File: src/rtl/led_frame_serializer_if.sv
// led_frame_serializer_if: valid/ready byte stream feeding row bytes into the LED frame serializer.
interface led_frame_serializer_if;
  logic [7:0] in_data;
  logic in_valid;
  logic in_ready;
  logic in_clear;
  modport master(output in_data, in_valid, in_clear, input in_ready);
  modport slave(input in_data, in_valid, in_clear, output in_ready);
endinterface

File: src/rtl/led_frame_serializer.sv
// led_frame_serializer: double-buffers an 8x8 LED frame and shifts it out with a divided shift clock and latch pulse.
module led_frame_serializer #(
  parameter int SHIFT_DIV = 4,
  parameter int NBYTES = 8
) (
  input  logic clk,
  input  logic rst_n,
  led_frame_serializer_if.slave bus,
  output logic ser_data,
  output logic ser_clk,
  output logic ser_latch,
  output logic busy,
  output logic frame_done
);
  localparam int NBITS = 8 * NBYTES;
  localparam int BW = $clog2(NBITS);
  localparam int CW = (NBYTES > 1) ? $clog2(NBYTES) : 1;
  typedef enum logic [1:0] {IDLE, SHIFT_LO, SHIFT_HI, LATCH} state_t;
  state_t state, state_n;
  logic [0:NBYTES-1][7:0] fill_buf;
  logic [NBITS-1:0] shift_buf;
  logic [CW-1:0] byte_cnt;
  logic fill_full;
  logic [BW-1:0] bit_cnt;
  logic [7:0] div_cnt;
  logic div_done, last_bit, last_byte, handoff, xfer;
  assign bus.in_ready = !fill_full;
  assign xfer = bus.in_valid && !fill_full;
  assign last_byte = byte_cnt == CW'(NBYTES - 1);
  assign handoff = fill_full && state == IDLE;
  assign div_done = div_cnt == 8'(SHIFT_DIV - 1);
  assign last_bit = bit_cnt == BW'(NBITS - 1);
  always_comb begin
    state_n = state;
    unique case (state)
      IDLE:     state_n = handoff ? SHIFT_LO : IDLE;
      SHIFT_LO: state_n = div_done ? SHIFT_HI : SHIFT_LO;
      SHIFT_HI: state_n = !div_done ? SHIFT_HI : last_bit ? LATCH : SHIFT_LO;
      LATCH:    state_n = div_done ? IDLE : LATCH;
      default:  state_n = IDLE;
    endcase
  end
  // Outputs are registered from the next state so they line up with the state register.
  always_ff @(posedge clk or negedge rst_n) begin
    if (!rst_n) begin
      state <= IDLE;
      div_cnt <= '0;
      bit_cnt <= '0;
      shift_buf <= '0;
      ser_data <= 1'b0;
      ser_clk <= 1'b0;
      ser_latch <= 1'b0;
      busy <= 1'b0;
      frame_done <= 1'b0;
    end else begin
      state <= state_n;
      div_cnt <= (state_n != state) ? '0 : div_cnt + 8'd1;
      bit_cnt <= (state == IDLE) ? '0 : bit_cnt + BW'(state == SHIFT_HI && div_done);
      if (handoff) shift_buf <= fill_buf;
      if (state_n == SHIFT_LO && state != SHIFT_LO)
        ser_data <= handoff ? fill_buf[0][7] : shift_buf[BW'(NBITS - 2) - bit_cnt];
      ser_clk <= state_n == SHIFT_HI;
      ser_latch <= state_n == LATCH;
      busy <= state_n != IDLE;
      frame_done <= state == LATCH && state_n == IDLE;
    end
  end
  // A clear wins over a same-cycle byte; the shifter never sees it.
  always_ff @(posedge clk or negedge rst_n) begin
    if (!rst_n) begin
      fill_buf <= '0;
      byte_cnt <= '0;
      fill_full <= 1'b0;
    end else if (bus.in_clear) begin
      byte_cnt <= '0;
      fill_full <= 1'b0;
    end else begin
      if (handoff) fill_full <= 1'b0;
      if (xfer) begin
        fill_buf[byte_cnt] <= bus.in_data;
        byte_cnt <= last_byte ? '0 : byte_cnt + CW'(1);
        if (last_byte) fill_full <= 1'b1;
      end
    end
  end
endmodule

File: src/flat_wrapper.sv
// flat-port wrapper written by rule: the top's interface ports become plain ports
module led_frame_serializer_flat 
#(
  parameter int SHIFT_DIV = 4,
  parameter int NBYTES = 8
)
  (clk, rst_n, ser_data, ser_clk, ser_latch, busy, frame_done, bus_in_data, bus_in_valid, bus_in_clear, bus_in_ready);
  led_frame_serializer_if bus_i ();
  input  logic clk;
  input  logic rst_n;
  output logic ser_data;
  output logic ser_clk;
  output logic ser_latch;
  output logic busy;
  output logic frame_done;
  input wire logic [$bits(bus_i.in_data)-1:0] bus_in_data;
  input wire logic [$bits(bus_i.in_valid)-1:0] bus_in_valid;
  input wire logic [$bits(bus_i.in_clear)-1:0] bus_in_clear;
  output wire logic [$bits(bus_i.in_ready)-1:0] bus_in_ready;
  assign bus_i.in_data = bus_in_data;
  assign bus_i.in_valid = bus_in_valid;
  assign bus_i.in_clear = bus_in_clear;
  assign bus_in_ready = bus_i.in_ready;
  led_frame_serializer #(.SHIFT_DIV(SHIFT_DIV), .NBYTES(NBYTES)) u_core (.clk(clk), .rst_n(rst_n), .bus(bus_i), .ser_data(ser_data), .ser_clk(ser_clk), .ser_latch(ser_latch), .busy(busy), .frame_done(frame_done));
endmodule
File: config.mk
export PLATFORM = ihp-sg13g2
export DESIGN_NAME = led_frame_serializer_flat
export DESIGN_NICKNAME = d
export VERILOG_FILES = /design/src/rtl/led_frame_serializer_if.sv /design/src/rtl/led_frame_serializer.sv /design/src/flat_wrapper.sv
export SDC_FILE = /design/constraint.sdc
export NUM_CORES = 1
export LEC_CHECK = 0
export BUFFER_PORTS_ARGS = -buffer_cell sg13g2_buf_2
export CAP_MARGIN = 40
export CORE_ASPECT_RATIO = 1.2
export CORE_MARGIN = 30
export CORE_UTILIZATION = 35
export CTS_CLUSTER_DIAMETER = 200
export CTS_CLUSTER_SIZE = 6
export DETAILED_ROUTE_END_ITERATION = 10
export PLACE_DENSITY = 0.57
export SLEW_MARGIN = 20
export SYNTH_ARGS = -nofsm -noshare
export SYNTH_HDL_FRONTEND = slang
export SYNTH_SLANG_ARGS = --single-unit
File: constraint.sdc
create_clock -name clk -period 2.9 [get_ports clk]
set_input_delay 0.58 -clock clk [delete_from_list [all_inputs] [get_ports clk]]
set_output_delay 0.58 -clock clk [all_outputs]
set_load 0.03 [all_outputs]
==> summary.log, run 1 <==
INFO  synthesis      synth.ff_latch_count=153
INFO  sta            layout_setup_ws=1170ps
INFO  outcome        status=finished, violations left
INFO  setup_path     crit_family=buffers and inverters
INFO  placed_design  io_buffers=17
INFO  final_layout   num_antenna_cells=0
INFO  setup_path     worstPathRequired=3130ps
INFO  clocking       worst_setup_hold_path_clk_slew=30ps
INFO  drt            routed-via-count=4303
INFO  placed_design  placer_s_final_routability_congestion_estimate=0.478
INFO  drt            wirelength_metal2=11800um
INFO  clocking       clk_root_buffer_cell=buf_8
INFO  setup_path     sort_of_element_at_the_end_of_the_critical_path=flip-flop
INFO  global_route   first_pass_grt_wire_length=33500um
INFO  setup_path     critical-path-max-stage-delay=270ps
INFO  sta            timing.clock.skew=12.8ps
INFO  setup_path     worst-path-stages=8
INFO  drt            totalWireLength=21500um
INFO  final_layout   final_layout_size_suffix_gt1_frac=0.108
INFO  clocking       post-cts-setup-buffers=0
INFO  drt            initialDrtViolationCount=192
INFO  setup_path     source_of_the_critical_timing_path=u_core.bit_cnt[1]
INFO  synthesis      gate_count_after_technology_mapping=547
INFO  drt            avgRoutedWirePerCell=34.0um
INFO  clocking       post_cts_resized=0
INFO  clocking       htree_levels=5
INFO  setup_path     worstSetupStartpointType=flip-flop
INFO  final_layout   most_common_cell_after_layout_fill_and_taps_aside=dfrbpq_1
INFO  placed_design  dp_worst_setup_slack=960ps
INFO  final_layout   areaGrowthSynthToFinish=14.1%
INFO  setup_path     critical_path.n_buffers_inverters=2
INFO  setup_path     reg2reg_path_depth=8
INFO  floorplanning  floorplan.rows=54
INFO  drt            detailedRoute.firstPassIterationCount=4
INFO  clocking       worst_skew_pair.late_latency=380ps
INFO  pwr            power_per_cell_area=423nW/um^2
INFO  setup_path     critical_path.max_fanout=8
INFO  setup_path     criticalPathCategory=reg -> reg
INFO  drt            routed_antenna_nets=0
INFO  drt            wl_metal3=9210um
INFO  setup_path     timing.rr.end=u_core.ser_data
INFO  sta            fin_crit=1730ps
INFO  floorplanning  die_width=232um
INFO  clocking       clock_path_buffers=3
INFO  floorplanning  start_util=0.355
INFO  floorplanning  floorplan.io_pins=18
INFO  global_route   grt_pass1_vias=4705
INFO  synthesis      yosysWarnings=1
INFO  final_layout   final_cell_mix=dfrbpq_1 (153), mux2_1 (143), buf_1 (58)
INFO  sta            pins_over_their_fanout_limit=1
INFO  floorplanning  dieHeight=267um
INFO  job            max_cap_violations=0
INFO  pwr            total_design_power=6.01mW
INFO  synthesis      ys_seq_area_frac=0.602
INFO  setup_path     critical_path_arrival=1960ps
INFO  global_route   antenna_violations_before_repair=0
INFO  setup_path     crit_slowest_cell=dfrbpq_1
INFO  sta            finalMaxSlewViolations=0
INFO  clocking       cts_bufs_inserted=49
INFO  drt            route.metal4.wl=451um
INFO  sta            setup-violations-final=0
INFO  synthesis      syn-cell-area=12400um^2
INFO  setup_path     regToRegStartpoint=u_core.bit_cnt[1]
INFO  final_layout   final_nets=639
INFO  floorplanning  placeableCoreArea=35100um^2
INFO  global_route   overflow_after_grt=0
INFO  sta            worst_pin_slew=593ps
INFO  sta            final-hold-violation-count=0
INFO  clocking       postCtsHoldBufs=0
INFO  synthesis      syn_area_per_cell=22.8um^2
INFO  global_route   metal3_layer_usage_reported_by_global_route=0.0748
INFO  drt            drcViolationCount=0
INFO  global_route   gr-max-usage-layer=Metal2
INFO  sta            totalNegativeSetupSlack=0ps
INFO  clocking       cts_tree=built
INFO  global_route   use_metal2=0.119
INFO  synthesis      synth.distinct_cells=28
INFO  setup_path     timing.critical_path.cells=buf_1 -> buf_1 -> mux2_1 -> o21ai_1 -> nand3_1 -> a221oi_1 -> nand2b_1 -> a221oi_1
INFO  pwr            max-vdd-ir-drop=0.00484V
INFO  sta            maxSlewHeadroom=0.764
INFO  floorplanning  well_tap_count=0
INFO  synthesis      synthesis.nets=559
INFO  placed_design  detailedPlacementHpwl=15400um
INFO  sta            max_freq=578MHz
INFO  global_route   globalRouteTotalUtil=0.0473
INFO  worst_hold_path min_path_type=reg -> reg
INFO  sta            post-route-period-util=0.597
INFO  setup_path     critical_path.endpoint=u_core.ser_data
INFO  floorplanning  die_area=61900um^2
INFO  sta            grt_setup_unrepaired=false
INFO  pwr            leak_pwr=1400nW
INFO  setup_path     r2r_setup_slack=1170ps
INFO  clocking       cts_sinks=153
INFO  global_route   grt_start_max_net_pins=17
INFO  drt            post_dr_vias_cell=6.81
INFO  global_route   grt_use_metal4=0
INFO  outcome        violations=fanout limit
[synthesized netlist by cell type]
library cell / number / area share
a21oi_1: 9 / 0.0066
and3_1: 1 / 0.0010
nand2b_1: 15 / 0.011
nand3_1: 18 / 0.013
nor2_1: 27 / 0.016
buf_2: 16 / 0.012
nand3b_1: 3 / 0.0031
nand4_1: 3 / 0.0026
xor2_1: 5 / 0.0058
buf_1: 31 / 0.018
a22oi_1: 11 / 0.0096
or3_1: 2 / 0.0020
and4_1: 2 / 0.0023
nand2_1: 17 / 0.0099
a21o_1: 1 / 0.0010
o21ai_1: 23 / 0.017
or2_1: 4 / 0.0029
nor3_1: 13 / 0.0095
and2_1: 5 / 0.0036
mux4_1: 3 / 0.0092
mux2_1: 143 / 0.21
inv_1: 16 / 0.0070
nor2b_1: 9 / 0.0066
xnor2_1: 7 / 0.0082
dfrbpq_1: 153 / 0.60
a221oi_1: 7 / 0.0082
nor4_2: 1 / 0.0017
or4_1: 2 / 0.0023
[kinds of logic (layout without fill, tap and decap cells)]
family                 after synthesis  in the layout  share of synthesized area
AO/OA/AOI/OAI                       51             51                     0.0421
multiplexers                       146            146                      0.218
AND/OR/NAND/NOR                    122            122                     0.0875
buffers and inverters               63            148                     0.0367
XOR/XNOR                            12             12                     0.0140
flip-flops                         153            153                      0.602
[state kept, by name, indices dropped and copies added (netlist names)]
register	cells
u_core.fill_buf	64
u_core.shift_buf	64
u_core.div_cnt	8
u_core.bit_cnt	6
u_core.byte_cnt	3
u_core.state	2
u_core.busy	1
u_core.fill_full	1
u_core.frame_done	1
u_core.ser_clk	1
u_core.ser_data	1
u_core.ser_latch	1
[worst min-delay path by stage]
| stage | endpoint | depth (start not counted) | startpoint |
|---|---|---|---|
| 2_1_floorplan | u_core.div_cnt[0] | 1 | u_core.div_cnt[0] |
| 3_3_place_gp | u_core.div_cnt[0] | 1 | u_core.div_cnt[0] |
| 3_5_place_dp | u_core.div_cnt[0] | 1 | u_core.div_cnt[0] |
| 4_1_cts | u_core.div_cnt[0] | 1 | u_core.div_cnt[0] |
| 5_1_grt | u_core.div_cnt[0] | 1 | u_core.div_cnt[0] |
| 6_report | u_core.div_cnt[0] | 1 | u_core.div_cnt[0] |
[worst reg2reg max path, stage by stage, from the launching register on]
cell      delay (ps)
dfrbpq_1         270
buf_1            270
buf_1            250
mux2_1           240
o21ai_1          110
nand3_1          100
a221oi_1         180
nand2b_1         110
a221oi_1          70
[through the flow]
stage | utilization | instance area (um^2) | instances | hold slack, ps
after global routing | 0.405 | 14200 | 632 | 303
after global placement | 0.361 | 12700 | 576 | 282
after CTS | 0.405 | 14200 | 632 | 291
after detailed placement | 0.361 | 12700 | 576 | 283
after floorplan | - | 12400 | 547 | 270
final | 0.405 | 14200 | 632 | 290
[power breakdown]
part           switching, mW  internal [mW]
clock                  0.711           1.64
sequential            0.0979           3.19
combinational          0.197          0.171
[layer usage]
layer,share of wire,vias up
Metal1,-,2207
Metal2,0.55,2034
Metal3,0.43,60
Metal4,0.021,2
Metal5,0.00014,-
[cell type report]
class / instances / area (um^2)
fillers: 2053 / 20900
flip-flops and latches: 153 / 7500
multi-input cells: 331 / 4500
clock buffers: 49 / 1500
repair buffers: 76 / 584
inverters: 16 / 87.1
clock inverters: 7 / 38.1
Power figures use the tool's default switching activity.
==> run 2, diff against run 1 <==
==> constraint.sdc (replaced) <==
create_clock -name clk -period 1.8 [get_ports clk]
set_input_delay 0.36 -clock clk [delete_from_list [all_inputs] [get_ports clk]]
set_output_delay 0.36 -clock clk [all_outputs]
set_load 0.03 [all_outputs]
==> summary.log, run 2 (synthesis results as in run 1) <==
INFO  placed_design  placer_s_final_routability_congestion_estimate=0.476 [-0.52%]
INFO  floorplanning  start_util=0.355 [unchanged]
INFO  floorplanning  die_width=232um [unchanged]
INFO  setup_path     criticalPathCategory=reg -> reg
INFO  sta            finalMaxSlewViolations=0 [unchanged]
INFO  setup_path     sort_of_element_at_the_end_of_the_critical_path=flip-flop
INFO  sta            maxSlewHeadroom=0.884 [+0.120]
INFO  setup_path     critical_path_arrival=1720ps [-240 ps]
INFO  sta            pins_over_their_fanout_limit=1 [unchanged]
INFO  outcome        violations=fanout limit
INFO  floorplanning  floorplan.rows=54 [unchanged]
INFO  clocking       cts_bufs_inserted=49 [unchanged]
INFO  clocking       clock_path_buffers=3 [unchanged]
INFO  final_layout   areaGrowthSynthToFinish=15.3%
INFO  placed_design  detailedPlacementHpwl=15700um [+1.7%]
INFO  setup_path     timing.critical_path.cells=buf_1 -> buf_1 -> mux2_1 -> a221oi_1 -> nor3_1 -> nor3_1 -> a21o_1 -> a221oi_1
INFO  final_layout   num_antenna_cells=0 [unchanged]
INFO  floorplanning  floorplan.io_pins=18 [unchanged]
INFO  clocking       worst_setup_hold_path_clk_slew=30ps [about the same]
INFO  setup_path     crit_family=buffers and inverters
INFO  outcome        status=finished, violations left
INFO  sta            setup-violations-final=0 [unchanged]
INFO  drt            routed_antenna_nets=0 [unchanged]
INFO  clocking       clk_root_buffer_cell=buf_8
INFO  pwr            max-vdd-ir-drop=0.00859V [+78%]
INFO  drt            avgRoutedWirePerCell=33.1um [-2.5%]
INFO  global_route   antenna_violations_before_repair=0 [unchanged]
INFO  pwr            leak_pwr=1390nW [-1.2%]
INFO  setup_path     worstPathRequired=2030ps [-1100 ps]
INFO  job            max_cap_violations=0 [unchanged]
INFO  setup_path     critical_path.n_buffers_inverters=2 [unchanged]
INFO  global_route   first_pass_grt_wire_length=33700um [+0.75%]
INFO  clocking       htree_levels=5 [unchanged]
INFO  sta            timing.clock.skew=9.54ps [-3.21 ps]
INFO  drt            drcViolationCount=0 [unchanged]
INFO  global_route   overflow_after_grt=0 [unchanged]
INFO  global_route   globalRouteTotalUtil=0.0480 [+0.000753]
INFO  sta            totalNegativeSetupSlack=0ps [unchanged]
INFO  setup_path     crit_slowest_cell=dfrbpq_1
INFO  drt            routed-via-count=4283 [-0.46%]
INFO  clocking       post-cts-setup-buffers=0 [unchanged]
INFO  clocking       worst_skew_pair.late_latency=370ps [about the same]
INFO  placed_design  io_buffers=17 [unchanged]
INFO  sta            fin_crit=1500ps [-236 ps]
INFO  clocking       cts_tree=built
INFO  final_layout   layout_top_registers=u_core.fill_buf (64), u_core.shift_buf (64), u_core.div_cnt (8)
INFO  floorplanning  well_tap_count=0 [unchanged]
INFO  sta            post-route-period-util=0.831 [+0.234]
INFO  global_route   grt_start_max_net_pins=17 [unchanged]
INFO  clocking       cts_sinks=153 [unchanged]
INFO  setup_path     worstSetupStartpointType=flip-flop
INFO  floorplanning  dieHeight=267um [unchanged]
INFO  setup_path     critical-path-max-stage-delay=230ps [-40 ps]
INFO  drt            initialDrtViolationCount=211 [+9.9%]
INFO  drt            totalWireLength=21500um [+0.27%]
INFO  final_layout   final_layout_size_suffix_gt1_frac=0.120 [+0.0124]
INFO  sta            worst_pin_slew=292ps [-301 ps]
INFO  sta            final-hold-violation-count=0 [unchanged]
INFO  pwr            power_per_cell_area=675nW/um^2 [+60%]
INFO  drt            post_dr_vias_cell=6.59 [-3.2%]
INFO  sta            max_freq=669MHz [+16%]
INFO  worst_hold_path min_path_type=in -> reg
INFO  global_route   grt_pass1_vias=4651 [-1.1%]
INFO  floorplanning  die_area=61900um^2 [unchanged]
INFO  sta            grt_setup_unrepaired=false
INFO  final_layout   final_cell_mix=dfrbpq_1 (153), mux2_1 (143), buf_1 (66)
INFO  final_layout   final_nets=657 [+2.8%]
INFO  setup_path     critical_path.max_fanout=8 [unchanged]
INFO  clocking       post_cts_resized=0 [unchanged]
INFO  clocking       postCtsHoldBufs=0 [unchanged]
INFO  floorplanning  placeableCoreArea=35100um^2 [unchanged]
INFO  drt            detailedRoute.firstPassIterationCount=4 [unchanged]
INFO  sta            fin_hold_ws=143ps [-147 ps]
INFO  final_layout   most_common_cell_after_layout_fill_and_taps_aside=dfrbpq_1
run 2: cell count changes in the layout (fill, tap and decap cells not counted), sizes merged:
cell  before  now
buf      125  143
run 2: path summary, 6_finish.rpt:
check	startpoint	end	slack [ps]	depth (start not counted)
hold reg to reg	u_core.div_cnt[0]	u_core.div_cnt[0]	300	1
min in group asynchronous	rst_n	u_core.byte_cnt[0]	410	2
setup / recovery	u_core.bit_cnt[1]	u_core.ser_data	300	8
hold / removal	bus_in_clear	u_core.byte_cnt[0]	140	2
setup reg to reg	u_core.bit_cnt[1]	u_core.ser_data	300	8
max in group asynchronous	rst_n	u_core.div_cnt[5]	1010	3
run 2: routing by layer:
layer | track usage | vias to the layer above | wire length, um
Metal2 | 0.122 | 1955 | 11800
Metal3 | 0.0752 | 81 | 9290
Metal1 | - | 2247 | -
Metal5 | 0 | - | 0
Metal4 | 0 | 0 | 445
run 2: worst register-to-register path, stage delays in order, from the launching register on:
cell and delay (ps):
dfrbpq_1 230, buf_1 160, buf_1 230, mux2_1 210, a221oi_1 140, nor3_1 80, nor3_1 90, a21o_1 140
a221oi_1 70
run 2: metrics by stage:
step	total power [mW]	worst slack [ps]	cell area (um^2)	instances	util
detailed placement	5.93	220	12800	594	0.365
global route	10.0	182	14400	650	0.409
floorplan	5.70	516	12400	547	-
finish	9.68	305	14400	650	0.409
CTS	9.74	288	14400	650	0.409
global placement	5.90	242	12800	594	0.365
run 2: final cells by class:
type	instances	area, um^2
fillers	2076	20700
clock inverters	7	38.1
clock buffers	49	1500
flip-flops and latches	153	7500
inverters	16	87.1
multi-input cells	331	4500
repair buffers	94	733
run 2: where the power goes:
group	total (mW)	internal [mW]	switching, mW
clock	3.80	2.64	1.15
combinational	0.581	0.278	0.302
sequential	5.30	5.13	0.169
total	9.68	8.06	1.63
==> run 3, diff against run 2 <==
--- a/config.mk
+++ b/config.mk
@@ -5,6 +5,7 @@
 export SDC_FILE = /design/constraint.sdc
 export NUM_CORES = 1
 export LEC_CHECK = 0
+export ABC_AREA = 1
 export BUFFER_PORTS_ARGS = -buffer_cell sg13g2_buf_2
 export CAP_MARGIN = 40
 export CORE_ASPECT_RATIO = 1.2
==> constraint.sdc (replaced) <==
create_clock -name clk -period 1.4 [get_ports clk]
set_input_delay 0.28 -clock clk [delete_from_list [all_inputs] [get_ports clk]]
set_output_delay 0.28 -clock clk [all_outputs]
set_load 0.03 [all_outputs]
==> summary.log, run 3 <==
INFO  synthesis      gate_count_after_technology_mapping=709 [+30%]
INFO  floorplanning  well_tap_count=0 [unchanged]
INFO  floorplanning  start_util=0.355 [about the same]
INFO  sta            pins_over_their_fanout_limit=1 [unchanged]
INFO  sta            layout_setup_ws=115ps [-189 ps]
INFO  synthesis      synth_top_cells_by_count=nand2_1 (181), dfrbpq_1 (153), o21ai_1 (106), inv_1 (62), nor2_1 (35)
INFO  pwr            switching_power=1.81mW [+11%]
INFO  final_layout   final_cell_mix=nand2_1 (181), dfrbpq_1 (152), o21ai_1 (106)
INFO  sta            fin_crit=1280ps [-211 ps]
INFO  final_layout   final_layout_size_suffix_gt1_frac=0.169 [+0.0487]
INFO  synthesis      synth.ff_latch_count=153 [unchanged]
INFO  synthesis      synth_top_area_frac=0.603 [+0.00113]
INFO  outcome        status=finished, violations left
INFO  floorplanning  floorplan.rows=54 [unchanged]
INFO  global_route   first_pass_grt_wire_length=34300um [+1.7%]
INFO  drt            drcViolationCount=0 [unchanged]
INFO  sta            grt_setup_unrepaired=false
INFO  drt            detailedRoute.firstPassIterationCount=4 [unchanged]
INFO  setup_path     critical_path.n_buffers_inverters=2 [unchanged]
INFO  pwr            seq_power_share=0.552 [+0.004]
INFO  global_route   grt_pass1_vias=5211 [+12%]
INFO  pwr            leak_pwr=1370nW [-1.6%]
INFO  final_layout   areaGrowthSynthToFinish=16.8%
INFO  placed_design  placer_s_final_routability_congestion_estimate=0.482 [+1.3%]
INFO  setup_path     critical_path.max_fanout=8 [unchanged]
INFO  clocking       worst_setup_hold_path_clk_slew=30ps [about the same]
INFO  sta            max_freq=779MHz [+16%]
INFO  floorplanning  placeableCoreArea=35000um^2 [-0.28%]
INFO  sta            worst_pin_slew=293ps [+1.51 ps]
INFO  setup_path     sort_of_element_at_the_end_of_the_critical_path=flip-flop
INFO  sta            post-route-period-util=0.918 [+0.0869]
INFO  drt            wl_metal3=10000um [+7.6%]
INFO  synthesis      syn-cell-area=12400um^2 [-0.19%]
INFO  final_layout   multi_input_gate_area_in_the_final_layout=4150um^2 [-7.7%]
INFO  drt            routed-via-count=4987 [+16%]
INFO  clocking       clock_path_buffers=3 [unchanged]
INFO  pwr            pwr-share-comb=0.030 [-0.030]
INFO  synthesis      yosysWarnings=1 [unchanged]
INFO  floorplanning  die_area=61800um^2 [-0.14%]
INFO  synthesis      synthesis.nets=721 [+29%]
INFO  setup_path     critical_path_arrival=1540ps [-180 ps]
INFO  synthesis      synth_most_common_cell=nand2_1
INFO  setup_path     crit_family=simple AND/OR/NAND/NOR gates
INFO  pwr            max-vdd-ir-drop=0.0177V [+110%]
INFO  sta            finalMaxSlewViolations=0 [unchanged]
INFO  global_route   globalRouteTotalUtil=0.0481 [+0.000123]
INFO  clocking       cts_sinks=153 [unchanged]
INFO  pwr            power_per_cell_area=805nW/um^2 [+19%]
INFO  drt            initialDrtViolationCount=180 [-15%]
INFO  placed_design  detailedPlacementHpwl=16300um [+4.2%]
INFO  clocking       worst_skew_pair.late_latency=380ps [about the same]
INFO  setup_path     r2r_setup_slack=120ps [-190 ps]
INFO  pwr            switching_share=0.155 [-0.0131]
INFO  drt            routed_antenna_nets=0 [unchanged]
INFO  sta            final-hold-violation-count=0 [unchanged]
INFO  synthesis      synthDominantAreaCellType=dfrbpq_1
INFO  setup_path     worstPathRequired=1650ps [-380 ps]
INFO  global_route   antenna_violations_before_repair=0 [unchanged]
INFO  setup_path     criticalPathCategory=reg -> reg
INFO  drt            totalWireLength=22000um [+2.0%]
INFO  final_layout   fillCellCount=2120 [+2.1%]
INFO  setup_path     timing.critical_path.cells=buf_4 -> nor2_2 -> inv_1 -> nor2_1 -> a21oi_1 -> a21oi_2 -> nand2_1 -> nand3_1 -> nand3_1 -> nand2_1 -> nand2_2 -> a21oi_2
INFO  pwr            power.internal=9.87mW [+22%]
INFO  final_layout   most_common_cell_after_layout_fill_and_taps_aside=nand2_1
INFO  pwr            share_clk_of_total_power=0.418 [+0.026]
INFO  final_layout   layout_top_registers=u_core.fill_buf (64), u_core.shift_buf (64), u_core.div_cnt (8)
INFO  floorplanning  dieHeight=266um [about the same]
INFO  floorplanning  die_width=232um [about the same]
INFO  clocking       clk_root_buffer_cell=buf_8
INFO  drt            post_dr_vias_cell=6.01 [-8.8%]
INFO  placed_design  dp_worst_setup_slack=-16.7ps [-237 ps]
INFO  placed_design  io_buffers=17 [unchanged]
INFO  synthesis      post_synth_main_area_contributors=dfrbpq_1 (60%), nand2_1 (11%), o21ai_1 (7.7%)
INFO  floorplanning  floorplan.io_pins=18 [unchanged]
INFO  final_layout   regArea=7500um^2 [about the same]
INFO  global_route   grt_start_max_net_pins=17 [unchanged]
INFO  final_layout   final_nets=837 [+27%]
INFO  final_layout   num_antenna_cells=0 [unchanged]
INFO  synthesis      synth-main-ff-cell=dfrbpq_1
INFO  clocking       cts_bufs_inserted=49 [unchanged]
INFO  synthesis      syn_area_per_cell=17.5um^2 [-23%]
INFO  setup_path     worstSetupStartpointType=flip-flop
INFO  drt            route.metal4.wl=604um [+36%]
INFO  job            max_cap_violations=0 [unchanged]
INFO  setup_path     critical-path-max-stage-delay=220ps [about the same]
INFO  sta            setup-violations-final=0 [unchanged]
INFO  sta            timing.clock.skew=16.9ps [+7.40 ps]
INFO  clocking       htree_levels=5 [unchanged]
INFO  global_route   overflow_after_grt=0 [unchanged]
INFO  worst_hold_path min_path_type=in -> reg
INFO  drt            avgRoutedWirePerCell=26.5um [-20%]
INFO  synthesis      synth.distinct_cells=28 [unchanged]
INFO  drt            wirelength_metal2=11300um [-3.7%]
INFO  outcome        violations=fanout limit
INFO  sta            maxSlewHeadroom=0.883 [about the same]
INFO  synthesis      ys_seq_area_frac=0.603 [+0.00113]
INFO  pwr            total_design_power=11.7mW [+21%]
INFO  clocking       cts_tree=built
INFO  setup_path     crit_slowest_cell=dfrbpq_1
## run 3: tightest hold or removal path: cells and delay by family
kind | cells | cell delay, ps
AOI/OAI and AO/OA | 1 | 70
buffers and inverters | 2 | 100
and+or+nand+nor | 2 | 90
## run 3: final timing paths
kind	start	endpoint	depth (start not counted)
setup / recovery	u_core.bit_cnt[0]	u_core.ser_data	12
hold / removal	bus_in_valid	u_core.fill_full	5
hold reg to reg	u_core.fill_buf[8]	u_core.shift_buf[8]	2
setup reg to reg	u_core.bit_cnt[0]	u_core.ser_data	12
max in group asynchronous	rst_n	u_core.shift_buf[25]	3
min in group asynchronous	rst_n	u_core.fill_buf[39]	2
## run 3: kinds of logic after synthesis
family | Yosys count | share of synthesized area
xor gates and xnor gates | 3 | 0.00350
AOI/OAI and AO/OA | 126 | 0.0942
muxes | 34 | 0.0496
DFF | 153 | 0.603
and+or+nand+nor | 290 | 0.186
buffers and inverters | 103 | 0.0629
## run 3: cell type report
class	count	area share
Multi-Input combinational cell	453	0.286
Clock buffer	49	0.104
Sequential cell	153	0.517
Inverter	70	0.0273
Clock inverter	7	0.00263
Timing Repair Buffer	98	0.0640
## run 3: timing repair
action	in CTS	in global routing
setup buffers	1	0
hold endpoints to repair	0	1
pin swaps	1	0
gates resized for setup	0	2
setup endpoints to repair	1	1
hold buffers	0	1
gates cloned	0	0
## run 3: routing by layer
layer   vias to the layer above  share of wire  GRT usage
Metal5                        -              0          0
Metal4                        0          0.028   0.000971
Metal3                       71           0.46     0.0805
Metal2                     2267           0.52      0.115
Metal1                     2649              -          -
## run 3: metrics by stage
step	cells	hold WS (ps)	utilization	TNS (ps)	cell area [um^2]
4_1_cts	829	19.2	0.414	0	14500
6_report	830	196	0.415	0	14500
3_5_place_dp	772	278	0.370	-16.7	12900
2_1_floorplan	709	259	-	0	12400
3_3_place_gp	772	273	0.370	-28.2	12900
5_1_grt	830	187	0.415	0	14500
## run 3: power groups by stage
stage                     Sequential (mW)  Clock (mW)  Combinational (mW)
after floorplan                      6.46           0               0.197
after global placement               6.49           0               0.338
after detailed placement             6.49           0               0.345
after CTS                            6.45        4.93               0.348
after global routing                 6.47        5.14               0.396
final                                6.45        4.88               0.346
